Note: the PDK is modified. The flow below ran on ASAP7 with modified .lib files, in which the cells' delays, pin capacitances and power were randomly rescaled. The results are therefore not those of the original ASAP7. The other PDK files (.lef, .gds, wire RC) are unchanged.

File: src/rtl/pipe_pkg.sv
// Shared types and default widths for the pipeline stage register family.
package pipe_pkg;

  localparam int unsigned PIPE_DATA_W_DEF = 64;
  localparam int unsigned PIPE_CTRL_W_DEF = 8;

  typedef logic [1:0] occ_t;

endpackage

File: src/rtl/pipe_slot.sv
// One storage slot: valid bit plus payload register.
// Priority is reset, then clear, then load. Clear keeps the payload so a drained stage still shows its last data.
module pipe_slot
  import pipe_pkg::*;
#(
  parameter int unsigned DATA_W = PIPE_DATA_W_DEF
) (
  input  logic              clk,
  input  logic              rst,
  input  logic              load,
  input  logic              clear,
  input  logic [DATA_W-1:0] d,
  output logic              valid,
  output logic [DATA_W-1:0] q
);

  always_ff @(posedge clk) begin
    if (rst) begin
      valid <= 1'b0;
      q     <= '0;
    end else if (clear) begin
      valid <= 1'b0;
    end else if (load) begin
      valid <= 1'b1;
      q     <= d;
    end
  end

endmodule

File: src/rtl/pipe_stage_reg.sv
// Reusable pipeline stage register with valid/ready handshake, flush and bubble-masked control bits.
// Define PIPE_STAGE_SKID_EN for the two-slot skid build with a registered in_ready.
module pipe_stage_reg
  import pipe_pkg::*;
#(
  parameter int unsigned DATA_W = PIPE_DATA_W_DEF,
  parameter int unsigned CTRL_W = PIPE_CTRL_W_DEF
) (
  input  logic              clk,
  input  logic              rst,
  input  logic              flush,
  input  logic              in_valid,
  output logic              in_ready,
  input  logic [DATA_W-1:0] in_data,
  output logic              out_valid,
  input  logic              out_ready,
  output logic [DATA_W-1:0] out_data,
  output occ_t              occ
);

  if (CTRL_W > DATA_W || DATA_W == 0) begin : g_bad_cfg
    $error("pipe_stage_reg: CTRL_W must not exceed DATA_W and DATA_W must be nonzero");
  end

  localparam logic [DATA_W-1:0] CTRL_MASK = {DATA_W{1'b1}} >> (DATA_W - CTRL_W);

  logic              accept;
  logic              deliver;
  logic              main_valid;
  logic              main_load;
  logic              main_clear;
  logic [DATA_W-1:0] main_d;
  logic [DATA_W-1:0] main_q;

  assign accept    = in_valid && in_ready;
  assign deliver   = main_valid && out_ready;
  assign out_valid = main_valid;
  assign out_data  = main_valid ? main_q : (main_q & ~CTRL_MASK);

`ifdef PIPE_STAGE_SKID_EN
  logic              skid_valid;
  logic              skid_load;
  logic              skid_clear;
  logic [DATA_W-1:0] skid_q;

  assign in_ready = !skid_valid;
  assign occ      = occ_t'({1'b0, main_valid}) + occ_t'({1'b0, skid_valid});

  // Skid is only ever occupied while main is, so main refills from skid first.
  always_comb begin
    main_d     = skid_valid ? skid_q : in_data;
    main_load  = (!main_valid && accept) || (deliver && (skid_valid || accept));
    main_clear = flush || (deliver && !skid_valid && !accept);
    skid_load  = main_valid && !deliver && accept;
    skid_clear = flush || (deliver && skid_valid);
  end

  pipe_slot #(.DATA_W(DATA_W)) u_skid (
    .clk   (clk),
    .rst   (rst),
    .load  (skid_load),
    .clear (skid_clear),
    .d     (in_data),
    .valid (skid_valid),
    .q     (skid_q)
  );
`else
  assign in_ready = out_ready || !main_valid;
  assign occ      = occ_t'({1'b0, main_valid});

  always_comb begin
    main_d     = in_data;
    main_load  = accept;
    main_clear = flush || (deliver && !accept);
  end
`endif

  pipe_slot #(.DATA_W(DATA_W)) u_main (
    .clk   (clk),
    .rst   (rst),
    .load  (main_load),
    .clear (main_clear),
    .d     (main_d),
    .valid (main_valid),
    .q     (main_q)
  );

endmodule

File: config.mk
export PLATFORM = asap7
export DESIGN_NAME = pipe_stage_reg
export DESIGN_NICKNAME = d
export VERILOG_FILES = /design/src/rtl/pipe_pkg.sv /design/src/rtl/pipe_slot.sv /design/src/rtl/pipe_stage_reg.sv
export SDC_FILE = /design/constraint.sdc
export NUM_CORES = 1
export LEC_CHECK = 0
export BUFFER_PORTS_ARGS = -buffer_cell BUFx2_ASAP7_75t_R
export CAP_MARGIN = 10
export CORE_MARGIN = 1.2
export CORE_UTILIZATION = 35
export CORNER = TC
export DETAILED_ROUTE_END_ITERATION = 10
export GPL_TIMING_DRIVEN = 0
export SETUP_SLACK_MARGIN = 50.0
export SYNTH_ARGS = -nofsm -noshare
export SYNTH_HDL_FRONTEND = slang
export SYNTH_HIERARCHICAL = 1
export SYNTH_MINIMUM_KEEP_SIZE = 0
export SYNTH_SLANG_ARGS = --single-unit
export TC_NLDM_LIB_FILES = /design/modified/asap7sc7p5t_AO_RVT_TT_nldm_211120.lib /design/modified/asap7sc7p5t_INVBUF_RVT_TT_nldm_220122.lib /design/modified/asap7sc7p5t_OA_RVT_TT_nldm_211120.lib /design/modified/asap7sc7p5t_SIMPLE_RVT_TT_nldm_211120.lib /design/modified/asap7sc7p5t_SEQ_RVT_TT_nldm_220123.lib
export TNS_END_PERCENT = 10
File: constraint.sdc
# times in ps, capacitances in fF
create_clock -name clk -period 180 [get_ports clk]
set_input_delay 27 -clock clk [delete_from_list [all_inputs] [get_ports clk]]
set_output_delay 27 -clock clk [all_outputs]
set_load 2 [all_outputs]
File: asap7_excerpts/config.mk
# Excerpt of asap7/config.mk
# A value set with ?= is a default, which the design's own settings replace.
export DONT_USE_CELLS          = *x1p*_ASAP7* *xp*_ASAP7*
export DONT_USE_CELLS          += SDF* ICG*
export MIN_ROUTING_LAYER       ?= M2
export MIN_CLK_ROUTING_LAYER   ?= M4
export MAX_ROUTING_LAYER       ?= M7
File: asap7_excerpts/tech.lef
# Excerpt of asap7/lef/asap7_tech_1x_201209.lef
LAYER M2
  TYPE ROUTING ;
  DIRECTION HORIZONTAL ;
  WIDTH 0.018 ;
  PITCH 0.045 0.036 ;
END M2
LAYER M3
  TYPE ROUTING ;
  DIRECTION VERTICAL ;
  PITCH 0.036 ;
  WIDTH 0.018 ;
END M3
LAYER M4
  TYPE ROUTING ;
  DIRECTION HORIZONTAL ;
  PITCH 0.048 ;
  WIDTH 0.024 ;
END M4
LAYER M5
  TYPE ROUTING ;
  DIRECTION VERTICAL ;
  PITCH 0.048 ;
  WIDTH 0.024 ;
END M5
LAYER M6
  TYPE ROUTING ;
  DIRECTION HORIZONTAL ;
  PITCH 0.064 ;
  WIDTH 0.032 ;
END M6
LAYER M7
  TYPE ROUTING ;
  DIRECTION VERTICAL ;
  PITCH 0.064 ;
  WIDTH 0.032 ;
  TYPE ROUTING ;
  DIRECTION VERTICAL ;
END M7
# Excerpt of asap7/lef/asap7sc7p5t_28_R_1x_220121a.lef
SITE asap7sc7p5t
  CLASS CORE ;
  SIZE 0.054 BY 0.270 ;
END asap7sc7p5t
File: asap7_excerpts/setRC.tcl
# Excerpt of asap7/setRC.tcl
# Resistance in kohm and capacitance in fF, per um of wire. Final timing uses extracted values instead.
set_layer_rc -layer M2 -resistance 4.62311E-02 -capacitance 1.84542E-01
set_layer_rc -layer M3 -resistance 3.63251E-02 -capacitance 1.53955E-01
set_layer_rc -layer M4 -resistance 2.03083E-02 -capacitance 1.89434E-01
set_layer_rc -layer M5 -resistance 1.93005E-02 -capacitance 1.71593E-01
set_layer_rc -layer M6 -resistance 1.18619E-02 -capacitance 1.76146E-01
set_layer_rc -layer M7 -resistance 1.25311E-02 -capacitance 1.47030E-01
set_wire_rc -signal -resistance 3.23151E-02 -capacitance 1.73323E-01
set_wire_rc -clock -resistance 5.13971E-02 -capacitance 1.44549E-01
File: asap7_excerpts/modified/cells.lib
/* Modified .lib (not the original ASAP7 values) */
/* An excerpt, not the whole library; the values are the modified ones that the flow read. It holds,
   for a selection of cell families, the type with the most total area after synthesis of the first
   run. It also covers part of the worst setup path after layout of the first run. Some of that
   path's arcs have their delay table, with only the index points near the path's slews and loads.
   Where several tables fit an arc's edges, the slowest sets its delay; tables that set no delay on
   this path are left out. The other tables are samples, cut to their first index points. All files
   have the units and conditions of the first. Other cells, attributes and tables are omitted. */
/* /design/modified/asap7sc7p5t_AO_RVT_TT_nldm_211120.lib (modified) */
library (asap7sc7p5t_AO_RVT_TT_nldm_211120) {
  delay_model : table_lookup;
  capacitive_load_unit (1,ff);
  leakage_power_unit : "1pW";
  time_unit : "1ps";
  voltage_unit : "1V";
  input_threshold_pct_fall : 50;
  input_threshold_pct_rise : 50;
  nom_voltage : 0.7;
  output_threshold_pct_fall : 50;
  output_threshold_pct_rise : 50;
  slew_lower_threshold_pct_fall : 10;
  slew_lower_threshold_pct_rise : 10;
  slew_upper_threshold_pct_fall : 90;
  slew_upper_threshold_pct_rise : 90;
  lu_table_template (delay_template_7x7_x1) {
    variable_1 : input_net_transition;
    variable_2 : total_output_net_capacitance;
  }
  cell (AO21x2_ASAP7_75t_R) {
    area : 0.10206;
    pin (Y) {
      direction : output;
      function : "(A1 * A2) + (B)";
      timing () {
        related_pin : "A2";
        timing_sense : positive_unate;
        timing_type : combinational;
        cell_fall (delay_template_7x7_x1) {
          index_1 ("5, 10");
          index_2 ("1.44, 2.88, 5.76, 11.52");
          values ( \
            "21.6526, 24.8238, 30.0777, 39.3391", \
            "22.9598, 26.1536, 31.4445, 40.5532" \
          );
        }
      }
    }
    pin (A1) {
      direction : input;
      capacitance : 0.662043;
    }
    pin (A2) {
      direction : input;
      capacitance : 0.680442;
    }
    pin (B) {
      direction : input;
      capacitance : 0.681211;
    }
  }
  cell (AOI21x1_ASAP7_75t_R) {
    area : 0.11664;
    leakage_power () {
      value : 64.7491;
    }
    pin (Y) {
      direction : output;
      function : "(!A1 * !B) + (!A2 * !B)";
    }
    pin (A1) {
      direction : input;
      capacitance : 1.3239;
    }
    pin (A2) {
      direction : input;
      capacitance : 1.14631;
    }
    pin (B) {
      direction : input;
      capacitance : 1.3499;
    }
  }
}
/* /design/modified/asap7sc7p5t_INVBUF_RVT_TT_nldm_220122.lib (modified) */
library (asap7sc7p5t_INVBUF_RVT_TT_nldm_211120) {
  lu_table_template (delay_template_7x7_x1) {
    variable_1 : input_net_transition;
    variable_2 : total_output_net_capacitance;
  }
  power_lut_template (power_template_7x7_x1) {
    variable_1 : input_transition_time;
    variable_2 : total_output_net_capacitance;
  }
  cell (BUFx3_ASAP7_75t_R) {
    area : 0.08748;
    leakage_power () {
      value : 98.2253;
    }
    pin (Y) {
      direction : output;
      function : "A";
      timing () {
        related_pin : "A";
        timing_sense : positive_unate;
        timing_type : combinational;
        cell_fall (delay_template_7x7_x1) {
          index_1 ("10, 20");
          index_2 ("1.44, 2.88, 5.76");
          values ( \
            "12.0997, 13.5738, 16.0536", \
            "14.5349, 15.996, 18.462" \
          );
        }
      }
      internal_power () {
        related_pin : "A";
        rise_power (power_template_7x7_x1) {
          index_1 ("5, 10");
          index_2 ("1.44, 2.88, 5.76");
          values ( \
            "0.516847, 0.538472, 0.56174", \
            "0.508293, 0.527934, 0.551005" \
          );
        }
      }
    }
    pin (A) {
      direction : input;
      capacitance : 0.805875;
    }
  }
  cell (INVx1_ASAP7_75t_R) {
    area : 0.04374;
    leakage_power () {
      value : 18.9288;
    }
    pin (Y) {
      direction : output;
      function : "!A";
    }
    pin (A) {
      direction : input;
      capacitance : 0.855501;
    }
  }
  cell (INVx2_ASAP7_75t_R) {
    area : 0.05832;
    pin (Y) {
      direction : output;
      function : "!A";
      timing () {
        related_pin : "A";
        timing_sense : negative_unate;
        timing_type : combinational;
        cell_fall (delay_template_7x7_x1) {
          index_1 ("5, 10, 20, 40");
          index_2 ("2.88, 5.76");
          values ( \
            "6.98458, 11.0509", \
            "8.46186, 12.4779", \
            "11.1606, 15.5718", \
            "14.8562, 20.8391" \
          );
        }
      }
    }
    pin (A) {
      direction : input;
      capacitance : 1.64608;
    }
  }
}
/* /design/modified/asap7sc7p5t_OA_RVT_TT_nldm_211120.lib (modified) */
library (asap7sc7p5t_OA_RVT_TT_nldm_211120) {
  lu_table_template (delay_template_7x7_x1) {
    variable_1 : input_net_transition;
    variable_2 : total_output_net_capacitance;
  }
  power_lut_template (power_template_7x7_x1) {
    variable_1 : input_transition_time;
    variable_2 : total_output_net_capacitance;
  }
  cell (OA211x2_ASAP7_75t_R) {
    area : 0.11664;
    leakage_power () {
      value : 85.5608;
    }
    pin (Y) {
      direction : output;
      function : "(A1 * B * C) + (A2 * B * C)";
      timing () {
        related_pin : "B";
        timing_sense : positive_unate;
        timing_type : combinational;
        when : "(A1 * A2 * C)";
        cell_fall (delay_template_7x7_x1) {
          index_1 ("5, 10");
          index_2 ("1.44, 2.88, 5.76");
          values ( \
            "32.2828, 35.9712, 41.885", \
            "33.8886, 37.6079, 43.4868" \
          );
        }
      }
      internal_power () {
        related_pin : "C";
        when : "(!A1 * A2 * B)";
        rise_power (power_template_7x7_x1) {
          index_1 ("5, 10, 20");
          index_2 ("1.44, 2.88, 5.76");
          values ( \
            "0.1861, 0.192213, 0.200023", \
            "0.184151, 0.190401, 0.198748", \
            "0.182763, 0.188534, 0.196379" \
          );
        }
      }
    }
    pin (A1) {
      direction : input;
      capacitance : 0.463687;
    }
    pin (A2) {
      direction : input;
      capacitance : 0.491063;
    }
    pin (B) {
      direction : input;
      capacitance : 0.374121;
    }
    pin (C) {
      direction : input;
      capacitance : 0.384231;
    }
  }
}
/* /design/modified/asap7sc7p5t_SIMPLE_RVT_TT_nldm_211120.lib (modified) */
library (asap7sc7p5t_SIMPLE_RVT_TT_nldm_211120) {
  lu_table_template (delay_template_7x7_x1) {
    variable_1 : input_net_transition;
    variable_2 : total_output_net_capacitance;
  }
  cell (AND2x2_ASAP7_75t_R) {
    area : 0.08748;
    leakage_power () {
      value : 101.854;
    }
    pin (Y) {
      direction : output;
      function : "(A * B)";
      timing () {
        related_pin : "A";
        timing_sense : positive_unate;
        timing_type : combinational;
        cell_fall (delay_template_7x7_x1) {
          index_1 ("10, 20");
          index_2 ("1.44, 2.88");
          values ( \
            "11.0798, 12.7264", \
            "12.964, 14.5511" \
          );
        }
      }
    }
    pin (A) {
      direction : input;
      capacitance : 0.608991;
    }
    pin (B) {
      direction : input;
      capacitance : 0.663166;
    }
  }
  cell (NAND2x1_ASAP7_75t_R) {
    area : 0.08748;
    leakage_power () {
      value : 37.4066;
    }
    pin (Y) {
      direction : output;
      function : "(!A) + (!B)";
      timing () {
        related_pin : "A";
        timing_sense : negative_unate;
        timing_type : combinational;
        cell_rise (delay_template_7x7_x1) {
          index_1 ("5, 10");
          index_2 ("0.72, 1.44");
          values ( \
            "7.36774, 9.47232", \
            "8.58567, 10.7593" \
          );
        }
      }
    }
    pin (A) {
      direction : input;
      capacitance : 1.14861;
    }
    pin (B) {
      direction : input;
      capacitance : 1.14878;
    }
  }
  cell (OR3x1_ASAP7_75t_R) {
    area : 0.08748;
    leakage_power () {
      value : 39.5146;
    }
    pin (Y) {
      direction : output;
      function : "(A) + (B) + (C)";
      timing () {
        related_pin : "C";
        timing_sense : positive_unate;
        timing_type : combinational;
        cell_fall (delay_template_7x7_x1) {
          index_1 ("10, 20");
          index_2 ("0.72, 1.44");
          values ( \
            "22.6777, 25.4832", \
            "24.3068, 27.1084" \
          );
        }
      }
    }
    pin (A) {
      direction : input;
      capacitance : 0.591509;
    }
    pin (B) {
      direction : input;
      capacitance : 0.553062;
    }
    pin (C) {
      direction : input;
      capacitance : 0.553348;
    }
  }
  cell (TIELOx1_ASAP7_75t_R) {
    area : 0.04374;
    leakage_power () {
      value : 0.778127;
    }
    pin (L) {
      direction : output;
      function : "0";
    }
  }
}
/* /design/modified/asap7sc7p5t_SEQ_RVT_TT_nldm_220123.lib (modified) */
library (asap7sc7p5t_SEQ_RVT_TT_nldm_220123) {
  lu_table_template (delay_template_7x7) {
    variable_1 : input_net_transition;
    variable_2 : total_output_net_capacitance;
  }
  power_lut_template (passive_power_template_7x1) {
    variable_1 : input_transition_time;
  }
  cell (DFFHQNx1_ASAP7_75t_R) {
    area : 0.2916;
    leakage_power () {
      value : 105.679;
    }
    pin (QN) {
      direction : output;
      function : "IQN";
      timing () {
        related_pin : "CLK";
        timing_sense : non_unate;
        timing_type : rising_edge;
        cell_rise (delay_template_7x7) {
          index_1 ("10, 20");
          index_2 ("0.72, 1.44, 2.88");
          values ( \
            "35.4862, 39.0475, 44.8423", \
            "37.8648, 41.4271, 47.2212" \
          );
        }
      }
    }
    pin (CLK) {
      direction : input;
      capacitance : 0.474736;
      internal_power () {
        when : "(!D * !QN)";
        fall_power (passive_power_template_7x1) {
          index_1 ("5, 10, 20");
          values ( \
            "0.757465, 0.752935, 0.745148" \
          );
        }
      }
    }
    pin (D) {
      direction : input;
      capacitance : 0.558822;
    }
    ff (IQN,IQNN) {
      clocked_on : "CLK";
      next_state : "!D";
    }
  }
}
# results with the modified .lib
# Use of the excerpt's cells after synthesis of the first run
# cell_type count total_area_um2
set synth_cells_by_type {}
lappend synth_cells_by_type {DFFHQNx1 65 18.954}
lappend synth_cells_by_type {OA211x2 64 7.465}
lappend synth_cells_by_type {BUFx3 71 6.211}
lappend synth_cells_by_type {OR3x1 63 5.511}
lappend synth_cells_by_type {INVx1 68 2.974}
lappend synth_cells_by_type {AND2x2 10 0.875}
lappend synth_cells_by_type {AOI21x1 1 0.117}
lappend synth_cells_by_type {AO21x2 1 0.102}
lappend synth_cells_by_type {NAND2x1 1 0.087}
lappend synth_cells_by_type {INVx2 1 0.058}
lappend synth_cells_by_type {TIELOx1 1 0.044}
lappend synth_cells_by_type {{other types (6)} 26 2.100}
lappend synth_cells_by_type {{all cells} 372 44.498}

# Worst setup path after layout of the first run, arc by arc
# Loads are pin plus wire capacitance. Wire resistance can move a delay away from a plain table lookup.
dict set report layout_launch {
  path_type {reg-to-reg}
  launch_clock_arrival_ps 40.9
}
# cell_type arc edges input_wire_delay_ps input_slew_ps fanout load_fF arc_delay_ps
set layout_arcs {}
lappend layout_arcs {DFFHQNx1 {CLK -> QN} {rise -> rise} 0.0 14.6 1 1.66 41.0}
lappend layout_arcs {INVx2 {A -> Y} {rise -> fall} 0.1 19.5 4 4.52 13.2}
lappend layout_arcs {AND2x2 {A -> Y} {fall -> fall} 0.7 17.4 1 0.73 11.7}
lappend layout_arcs {AO21x2 {A2 -> Y} {fall -> fall} 0.1 3.9 2 2.89 24.4}
lappend layout_arcs {BUFx6f {A -> Y} {fall -> fall} 0.4 15.2 10 11.87 16.2}
lappend layout_arcs {BUFx4f {A -> Y} {fall -> fall} 1.8 14.0 10 7.15 15.7}
lappend layout_arcs {OR3x1 {C -> Y} {fall -> fall} 1.7 13.1 1 0.58 22.6}
lappend layout_arcs {OA211x2 {B -> Y} {fall -> fall} 0.1 8.4 1 0.95 32.1}
lappend layout_arcs {BUFx3 {A -> Y} {fall -> fall} 0.1 12.5 1 0.61 11.9}
dict set report layout_capture {
  arrival_ps 234.6
  required_time_ps 218.5
  slack_ps -16.1
}

# results with the modified .lib
==> results of run 1 <==
## timing repair
action / in CTS / in global routing
endpoints found under the setup margin: 132 / 132
pin swaps: 1 / 0
gates cloned: 1 / 0
setup buffers: 4 / 0
gates resized for setup: 92 / 4
## logic make-up (layout without fill, tap and decap cells)
logic type | count (synthesis) | after routing | share of synthesized area (%)
buffers and inverters | 163 | 319 | 24.8
AO/OA/AOI/OAI | 68 | 68 | 17.7
other | 1 | 1 | 0.0983
AND/OR/NAND/NOR | 75 | 75 | 14.7
flip-flops | 65 | 65 | 42.6
## flip-flops by register name, indices dropped and copies added, names as in the netlist
register and count:
u_main/q 64, u_main/valid 1
## where the power goes
part | switching [uW] | internal, uW | leakage (uW)
registers | 10.8 | 617 | 0.00673
clock network | 164 | 200 | 0.000662
logic | 107 | 249 | 0.0223
## worst paths after layout
check	cells after the start	slack (ps)	endpoint	startpoint
max	8	-16	u_main/q[41]	u_main/valid
min reg2reg	3	70	u_main/q[59]	u_main/q[59]
min	3	13	u_main/q[59]	in_data[59]
max reg2reg	8	-16	u_main/q[41]	u_main/valid
## synthesized netlist by cell type (all sizes together)
cell type	instances	area (um^2)
NAND2	1	0.0875
TIELO	1	0.0437
DFFHQN	65	19.0
AND2	10	0.875
INV	70	3.12
AO21	1	0.102
OA211	64	7.46
AOI21	1	0.117
OR3	63	5.51
BUF	93	7.93
AND3	1	0.0875
OA21	2	0.204
## through the flow
stage                     TNS, ps  hold slack [ps]
after floorplan              -904             45.3
after global placement      -1714             57.3
after detailed placement    -1761             57.3
after CTS                    -760             11.8
after global routing        -1156             9.91
final                        -822             13.0
## routing by layer
metal / vias to the layer above / track usage (%) / share of wire [%]
M6: 0 / 0 / 0
M7: - / 0 / 0
M5: 0 / 4.08 / 7.5
M4: 80 / 3.85 / 12
M3: 204 / 11.6 / 40
M2: 1825 / 15.8 / 40
M1: 1452 / - / -
## worst max-delay path: stages, from the launching register on
cell and delay [ps]:
DFFHQNx1 41, INVx2 13, AND2x2 12, AO21x2 24
BUFx6f 16, BUFx4f 16, OR3x1 23, OA211x2 32
BUFx3 12
## final cells by class
cell class                 count  area, um^2
buffer                        93        8.79
timing repair buffer         139        11.2
fill                         706        63.8
timing repair inverter         1      0.0729
sequential                    65        19.0
clock inverter                 6       0.350
tie                            1      0.0437
multi-input combinational    143        14.5
tap                           82        2.39
clock buffer                  10       0.991
inverter                      70        3.15
==> out/qor.txt, run 1 <==
status = finished with violations
failing checks = negative setup slack
Peak supply drop = 11.1 mV
Syn. warnings = 33
Mean Syn Cell Area = 0.120 um^2
number of cells after detailed placement = 589
fin cells = 610
CTS root buf = BUFx4
post-route ant nets = 0
routed vias/inst = 5.84
Final Core Density = 48.7%
RSZ-0062 raised after global routing = yes
Final Hold Viols = 0
post-synth net total = 441
first-pass GRT wire length = 1640 um
Core Region = 124 um^2
vias in the first global route = 3424
Slew @ Worst Pin = 25.8 ps
Cell variety after synth = 17
Final GP Congestion = 0.541
Area Growth Syn to Fin = 35.9%
M4 WL = 122 um
Setup Viol. Count Final = 60
overall power = 1350 uW
Antenna Cells = 0
commonest non-fill, non-tap cells in the layout = BUFx3 (120), BUFx2 (91), INVx1 (69)
Yosys reg bits = 65
DR vias = 3561
clock skew = 2.47 ps
Crit. End Element = flop
Seq/Total Area, Yosys = 42.6%
final non-filler cell area = 60.5 um^2
Critical Path Source Type = flop
Mapped Area = 44.5 um^2
die area = 187 um^2
Bufs on Longest Clock Path = 2
kind of critical path = reg -> reg
DRC = 0
num ports = 137
Hold Buf Count CTS = 0
Area after DPL = 56.7 um^2
fin nets = 592
Die Span X = 13.7 um
Rows = 41
final WL = 1050 um
max cap viols = 0
pre-CTS worst setup slack = -30.4 ps
Clk Latency, worst-skew pair = 41 ps
TritonCTS Sinks = 65
total global-route track usage = 7.05%
worst setup margin = -16.1 ps
fmax = 5100 MHz
Iter 0 DRT Violations = 99
wire length on M2 = 423 um
Initial Util = 35.8%
htree depth = 3
clock slew at reported path FFs = 15 ps
crit share post-route = 109%
wire length per cell = 1.72 um
Leak Pwr = 0.0297 uW
Worst Path Max Fanout = 10
M3 wire length = 424 um
buffers added on ports = 135
TritonCTS clock tree = built
Max-slew headroom = 92.0%
Slew Limit Fails = 0
ratio of cells with drive above 1 in the final layout = 61.9%
PD cells = 22300 nW/um^2
gr ovfl total = 0
Hold Crit Class = in -> reg
CP arrival = 235 ps
Chip Height = 13.7 um
largest net degree at the start of global routing = 12
critical path data required time = 219 ps
post-synthesis cell count = 372
most common cell after layout, fill and taps aside = BUFx3
min cycle time layout = 196 ps
DRT Pass-1 Iters = 3
TritonCTS Buffers = 9
Detail Placement HPWL = 783 um
Note: power is estimated with default switching activity, not from simulation.
==> run 2, diff against run 1 <==
--- a/config.mk
+++ b/config.mk
@@ -15,8 +15,6 @@
 export SETUP_SLACK_MARGIN = 50.0
 export SYNTH_ARGS = -nofsm -noshare
 export SYNTH_HDL_FRONTEND = slang
-export SYNTH_HIERARCHICAL = 1
-export SYNTH_MINIMUM_KEEP_SIZE = 0
 export SYNTH_SLANG_ARGS = --single-unit
 export TC_NLDM_LIB_FILES = /design/modified/asap7sc7p5t_AO_RVT_TT_nldm_211120.lib /design/modified/asap7sc7p5t_INVBUF_RVT_TT_nldm_220122.lib /design/modified/asap7sc7p5t_OA_RVT_TT_nldm_211120.lib /design/modified/asap7sc7p5t_SIMPLE_RVT_TT_nldm_211120.lib /design/modified/asap7sc7p5t_SEQ_RVT_TT_nldm_220123.lib
 export TNS_END_PERCENT = 10
# results with the modified .lib
==> out/qor.txt, run 2 <==
Core Region = 139 um^2 (+11%)
Yosys reg bits = 65 (unchanged)
Initial Util = 36.5% (+0.71 points)
post-synth net total = 500 (+13%)
Chip Height = 14.4 um (+5.4%)
crit share post-route = 99.4% (-9.5 points)
Worst Path Max Fanout = 8 (-2)
Bufs on Longest Clock Path = 2 (unchanged)
Cell variety after synth = 15 (-2)
asr flop ratio synth = 0% (unchanged)
CP arrival = 218 ps (-17 ps)
num ports = 137 (unchanged)
Slew Limit Fails = 0 (unchanged)
Iter 0 DRT Violations = 90 (-9.1%)
Yosys top cell by area = DFFHQNx1
final WL = 1180 um (+12%)
count leader, synth = BUFx2
htree depth = 3 (unchanged)
pre-CTS worst setup slack = 1.86 ps (+32.2 ps)
clock slew at reported path FFs = 14 ps (about the same)
worst setup margin = 1.04 ps (+17.1 ps)
ratio of cells with drive above 1 in the final layout = 64.4% (+2.4 points)
post-synthesis cell count = 431 (+16%)
Area contributors post-synth = DFFHQNx1 (37%), OA211x2 (15%), BUFx2 (14%)
fin nets = 656 (+11%)
die area = 208 um^2 (+11%)
biggest regs = u_main.q (64), u_main.valid (1)
Mapped Area = 50.6 um^2 (+14%)
overall power = 1480 uW (+9.7%)
post-route ant nets = 0 (unchanged)
first-pass GRT wire length = 1770 um (+7.7%)
Final Hold Viols = 0 (unchanged)
vias in the first global route = 3775 (+10%)
Worst R2R Start = u_main.valid
number of flip-flops in the largest register = 64 (unchanged)
routed vias/inst = 5.73 (-1.8%)
Peak supply drop = 7.59 mV (-32%)
fillcell total = 704 (-0.28%)
Hold Crit Class = in -> reg
largest family of logic cells by synthesized area = buffers and inverters
M4 WL = 131 um (+7.4%)
TritonCTS Buffers = 9 (unchanged)
largest net degree at the start of global routing = 11 (-1)
critical path data required time = 219 ps (about the same)
buffers added on ports = 135 (unchanged)
total global-route track usage = 6.64% (-0.41 points)
WHS Endpoint = u_main.q[51]
xor and xnor fraction of the mapped netlist area = 0% (unchanged)
PD cells = 20900 nW/um^2 (-6.3%)
Syn. warnings = 1 (-97%)
Die Span X = 14.4 um (+5.4%)
simple-gate portion of the synthesized area = 15.0% (+0.25 points)
Slew @ Worst Pin = 73.6 ps (+47.9 ps)
Mean Syn Cell Area = 0.117 um^2 (-1.9%)
min cycle time layout = 179 ps (-17.1 ps)
Clk Latency, worst-skew pair = 40 ps (about the same)
DRT Pass-1 Iters = 4 (+1)
Top FF cell, synth = DFFHQNx1
Hold Buf Count CTS = 0 (unchanged)
TritonCTS Sinks = 65 (unchanged)
Adder-Cell Fraction of Synth Area = 0% (unchanged)
TritonCTS clock tree = built
commonest non-fill, non-tap cells in the layout = BUFx3 (121), BUFx2 (110), INVx1 (72)
M3 wire length = 506 um (+19%)
hold path startpoint = rst
Reg2Reg Setup Slack = 1 ps (+17 ps)
DRC = 0 (unchanged)
worst flop-to-flop path endpoint = u_main.q[3]
Setup Viol. Count Final = 0 (-100%)
Antenna Cells = 0 (unchanged)
wire length per cell = 1.74 um (+0.94%)
Max-slew headroom = 77.0% (-15 points)
max cap viols = 0 (unchanged)
Leak Pwr = 0.0391 uW (+32%)
most common cell after layout, fill and taps aside = BUFx3
compound-gate portion of the synthesized area = 15.0% (-2.7 points)
status = complete, no violations
RSZ-0062 raised after global routing = yes
Final TNS setup = 0 ps (+822 ps)
Critical Path Source Type = flop
CTS root buf = BUFx4
number of cells after detailed placement = 652 (+11%)
Crit. End Element = flop
kind of critical path = reg -> reg
Detail Placement HPWL = 847 um (+8.2%)
Seq/Total Area, Yosys = 37.5% (-5.1 points)
cell depth of the worst flop-to-flop path = 7 (-1)
top cells by count, synth = BUFx2 (100), INVx1 (69), DFFHQNx1 (65), OA211x2 (64), OR4x1 (63)
DR vias = 3886 (+9.1%)
Final GP Congestion = 0.531 (-2.0%)
Worst Hold Depth = 3 (unchanged)
Biggest register = u_main.q
Area Growth Syn to Fin = 40.1%
fin cells = 678 (+11%)
fmax = 5590 MHz (+9.6%)
gr ovfl total = 0 (unchanged)
post-synth top area share = 37.5% (-5.1 points)
Rows = 43 (+4.9%)
wire length on M2 = 487 um (+15%)
clock skew = 2.07 ps (-0.405 ps)
==> run 2: cell types whose count changed in the layout (fill, tap and decap cells not counted), moves of 2 or more <==
cell     delta
OR3x1      -63
OR4x1      +63
BUFx6f     +48
BUFx2      +19
AND2x2      -9
NOR2x1      +8
BUFx12f     +7
BUFx4f      -6
INVx1       +3
INVx2       -3
INVx3       -2
OA21x2      -2
==> run 2: worst max-delay path by stage <==
stage          slack [ps]           end    startpoint  depth (start not counted)
2_1_floorplan          10  u_main.q[10]  u_main.valid                          7
3_3_place_gp            4  u_main.q[40]      in_valid                          6
3_5_place_dp            2  u_main.q[25]      in_valid                          6
6_report                1   u_main.q[3]  u_main.valid                          7
5_1_grt                -3  u_main.q[25]  u_main.valid                          7
4_1_cts                 3  u_main.q[60]  u_main.valid                          7
==> run 2: logic make-up after synthesis <==
| logic type | after synthesis |
|---|---|
| AND/OR/NAND/NOR | 75 |
| other | 1 |
| flip-flops | 65 |
| AO/OA/AOI/OAI | 65 |
| buffers and inverters | 225 |
==> run 2: worst max-delay path, stage by stage (launching register included) <==
cell,delay [ps]
DFFHQNx1,40
BUFx12,18
NOR2x2,10
BUFx12f,16
BUFx12f,14
OR4x1,28
OA211x2,32
BUFx3,12
==> run 2: timing repair <==
item                                    4_1_cts  5_1_grt
resized for setup                             6      187
endpoints found under the setup margin      132      132
pin swaps                                    12       69
gates cloned                                  2        2
setup buffers                                 6        0
==> run 2: layer usage <==
layer | GRT usage (%) | part of all wire (%)
M5 | 2.40 | 4.4
M4 | 4.43 | 11
M3 | 11.8 | 43
M7 | 0 | 0
M2 | 14.1 | 41
M6 | 0 | 0
==> run 2: power breakdown <==
part           switching, uW  total (uW)  leakage (uW)  internal [uW]
registers               12.5         628       0.00673            615
clock network            150         394      0.000783            244
logic                    119         455        0.0316            336
total                    282        1480        0.0391           1200
==> run 2: through the flow <==
step / utilization [%] / hold WS, ps / instance area (um^2)
2_1_floorplan: - / 38.6 / 50.5
3_3_place_gp: 45.4 / 51.0 / 62.9
3_5_place_dp: 45.4 / 52.0 / 62.9
4_1_cts: 47.1 / 6.59 / 65.3
5_1_grt: 51.1 / 6.04 / 70.8
6_report: 51.1 / 8.50 / 70.8
==> run 2: final cells by class <==
class / count / area, um^2 / share of cell area (%)
Tie cell: 1 / 0.0437 / 0.0618
Inverter: 70 / 3.11 / 4.39
Buffer: 155 / 14.2 / 20.1
Clock inverter: 4 / 0.175 / 0.247
Tap cell: 86 / 2.51 / 3.54
Multi-Input combinational cell: 140 / 15.2 / 21.4
Clock buffer: 12 / 1.28 / 1.81
Sequential cell: 65 / 19.0 / 26.8
Timing Repair Buffer: 145 / 15.4 / 21.7
==> run 3, diff against run 2 <==
--- a/config.mk
+++ b/config.mk
@@ -12,6 +12,7 @@
 export CORNER = TC
 export DETAILED_ROUTE_END_ITERATION = 10
 export GPL_TIMING_DRIVEN = 0
+export PLACE_DENSITY = 0.72
 export SETUP_SLACK_MARGIN = 50.0
 export SYNTH_ARGS = -nofsm -noshare
 export SYNTH_HDL_FRONTEND = slang
# results with the modified .lib
==> out/qor.txt, run 3 (synthesized netlist as in run 2, its figures left out) <==
status = complete, no violations
Final Core Density = 51.4% (+0.25 points)
Antenna Cells = 0 (unchanged)
Chip Height = 14.4 um (unchanged)
RSZ-0062 raised after global routing = yes
worst flop-to-flop path endpoint = u_main.q[24]
pre-CTS worst setup slack = -2.11 ps (-3.97 ps)
clock skew = 3.89 ps (+1.82 ps)
biggest regs = u_main.q (64), u_main.valid (1)
commonest non-fill, non-tap cells in the layout = BUFx3 (126), BUFx2 (104), INVx1 (71)
Bufs on Longest Clock Path = 2 (unchanged)
DRT Pass-1 Iters = 3 (-1)
PD cells = 20100 nW/um^2 (-3.6%)
Initial Util = 36.5% (unchanged)
Peak supply drop = 7.28 mV (-4.1%)
DRC = 0 (unchanged)
ratio of cells with drive above 1 in the final layout = 64.5% (+0.17 points)
Hold Crit Class = in -> reg
hold slack final = 7.79 ps (-0.713 ps)
crit share post-route = 99.2% (-0.26 points)
buffers added on ports = 135 (unchanged)
TritonCTS clock tree = built
Setup Viol. Count Final = 0 (unchanged)
Reg2Reg Setup Slack = 2 ps (about the same)
Biggest register = u_main.q
fin cells = 678 (unchanged)
number of flip-flops in the largest register = 64 (unchanged)
Worst Path Max Fanout = 5 (-3)
Iter 0 DRT Violations = 73 (-19%)
kind of critical path = reg -> reg
Rows = 43 (unchanged)
cell depth of the worst flop-to-flop path = 7 (unchanged)
TritonCTS Sinks = 65 (unchanged)
end of the critical path = u_main.q[24]
routed vias/inst = 6.02 (+5.0%)
htree depth = 3 (unchanged)
Critical Path Source Type = flop
min cycle time layout = 178 ps (-0.463 ps)
final WL = 1220 um (+3.8%)
Crit. End Element = flop
fin nets = 657 (+0.15%)
CTS root buf = BUFx4
wire length per cell = 1.80 um (+3.8%)
TritonCTS Buffers = 9 (unchanged)
DR vias = 4082 (+5.0%)
Worst R2R Start = u_main.valid
most common cell after layout, fill and taps aside = BUFx3
first-pass GRT wire length = 1850 um (+4.8%)
vias in the first global route = 3847 (+1.9%)
clock slew at reported path FFs = 16 ps (+2 ps)
total global-route track usage = 6.99% (+0.36 points)
Clk Latency, worst-skew pair = 42 ps (about the same)
Die Span X = 14.4 um (unchanged)
Leak Pwr = 0.0397 uW (+1.4%)
Slew @ Worst Pin = 77.9 ps (+4.28 ps)
Max-slew headroom = 75.7% (-1.3 points)
M4 WL = 141 um (+7.6%)
number of cells after detailed placement = 652 (unchanged)
CP arrival = 216 ps (-2 ps)
wire length on M2 = 505 um (+3.7%)
Area Growth Syn to Fin = 40.7%
Final GP Congestion = 0.540 (+1.8%)
Slew Limit Fails = 0 (unchanged)
Final Hold Viols = 0 (unchanged)
fmax = 5600 MHz (+0.26%)
largest net degree at the start of global routing = 11 (unchanged)
top layer in use = M5
worst setup margin = 1.50 ps (+0.463 ps)
Core Region = 139 um^2 (unchanged)
critical path data required time = 217 ps (about the same)
die area = 208 um^2 (unchanged)
Detail Placement HPWL = 891 um (+5.1%)
num ports = 137 (unchanged)
gr ovfl total = 0 (unchanged)
post-route ant nets = 0 (unchanged)
M3 wire length = 511 um (+0.99%)
max cap viols = 0 (unchanged)
CP Launch Point = u_main.valid
==> run 3: cell count changes in the layout (fill, tap and decap cells not counted) <==
cell,previous run,this run
BUFx2,110,104
BUFx3,121,126
BUFx4f,2,0
INVx2,1,3
AND3x2,1,0
AND3x4,0,1
BUFx12f,7,8
BUFx6f,62,63
INVx1,72,71
==> run 3: timing repair <==
item | in CTS | in global routing
hold buffers | 0 | 0
setup buffers | 5 | 0
cloned | 6 | 0
pin swaps | 67 | 49
setup endpoints to repair | 132 | 132
resized for setup | 23 | 185
==> run 3: worst max-delay path: stages, from the launching register on <==
cell	delay (ps)
DFFHQNx1	41
BUFx12	17
NOR2x2	13
BUFx12f	16
BUFx12f	12
OR4x1	27
OA211x2	32
BUFx3	12
==> run 3: worst min-delay path by stage <==
stage,startpoint,endpoint,cells past startpoint
final,rst,u_main.q[51],3
after global routing,rst,u_main.q[51],3
after CTS,rst,u_main.q[51],3
after detailed placement,rst,u_main.q[51],3
after global placement,rst,u_main.q[51],3
after floorplan,rst,u_main.q[51],2
==> run 3: layout make-up <==
type | instances | area, um^2
flip-flops and latches | 65 | 19.0
repair buffers | 146 | 15.8
plain buffers | 155 | 14.2
inverters | 70 | 3.11
well taps | 86 | 2.51
multi-input cells | 140 | 15.3
tie cells | 1 | 0.0437
clock inverters | 5 | 0.248
clock buffers | 10 | 0.991
fillers | 713 | 67.4
==> run 3: report_power, final <==
part	leakage [uW]	switching (uW)	internal [uW]
sequential	0.00673	12.6	615
clock	0.000615	149	193
combinational	0.0323	121	341
==> run 3: per-layer routing <==
layer	vias up	GRT usage [%]
M1	1641	-
M3	282	12.0
M7	-	0
M4	70	3.60
M2	2089	15.7
M6	0	0
M5	0	3.29
==> run 3: metrics by stage <==
stage               TNS, ps  instance area (um^2)  total power, uW
floorplan                 0                  50.5              888
global placement          0                  62.9              996
detailed placement    -6.68                  62.9              998
CTS                       0                  65.8             1350
global route          -15.8                  71.2             1470
finish                    0                  71.2             1430
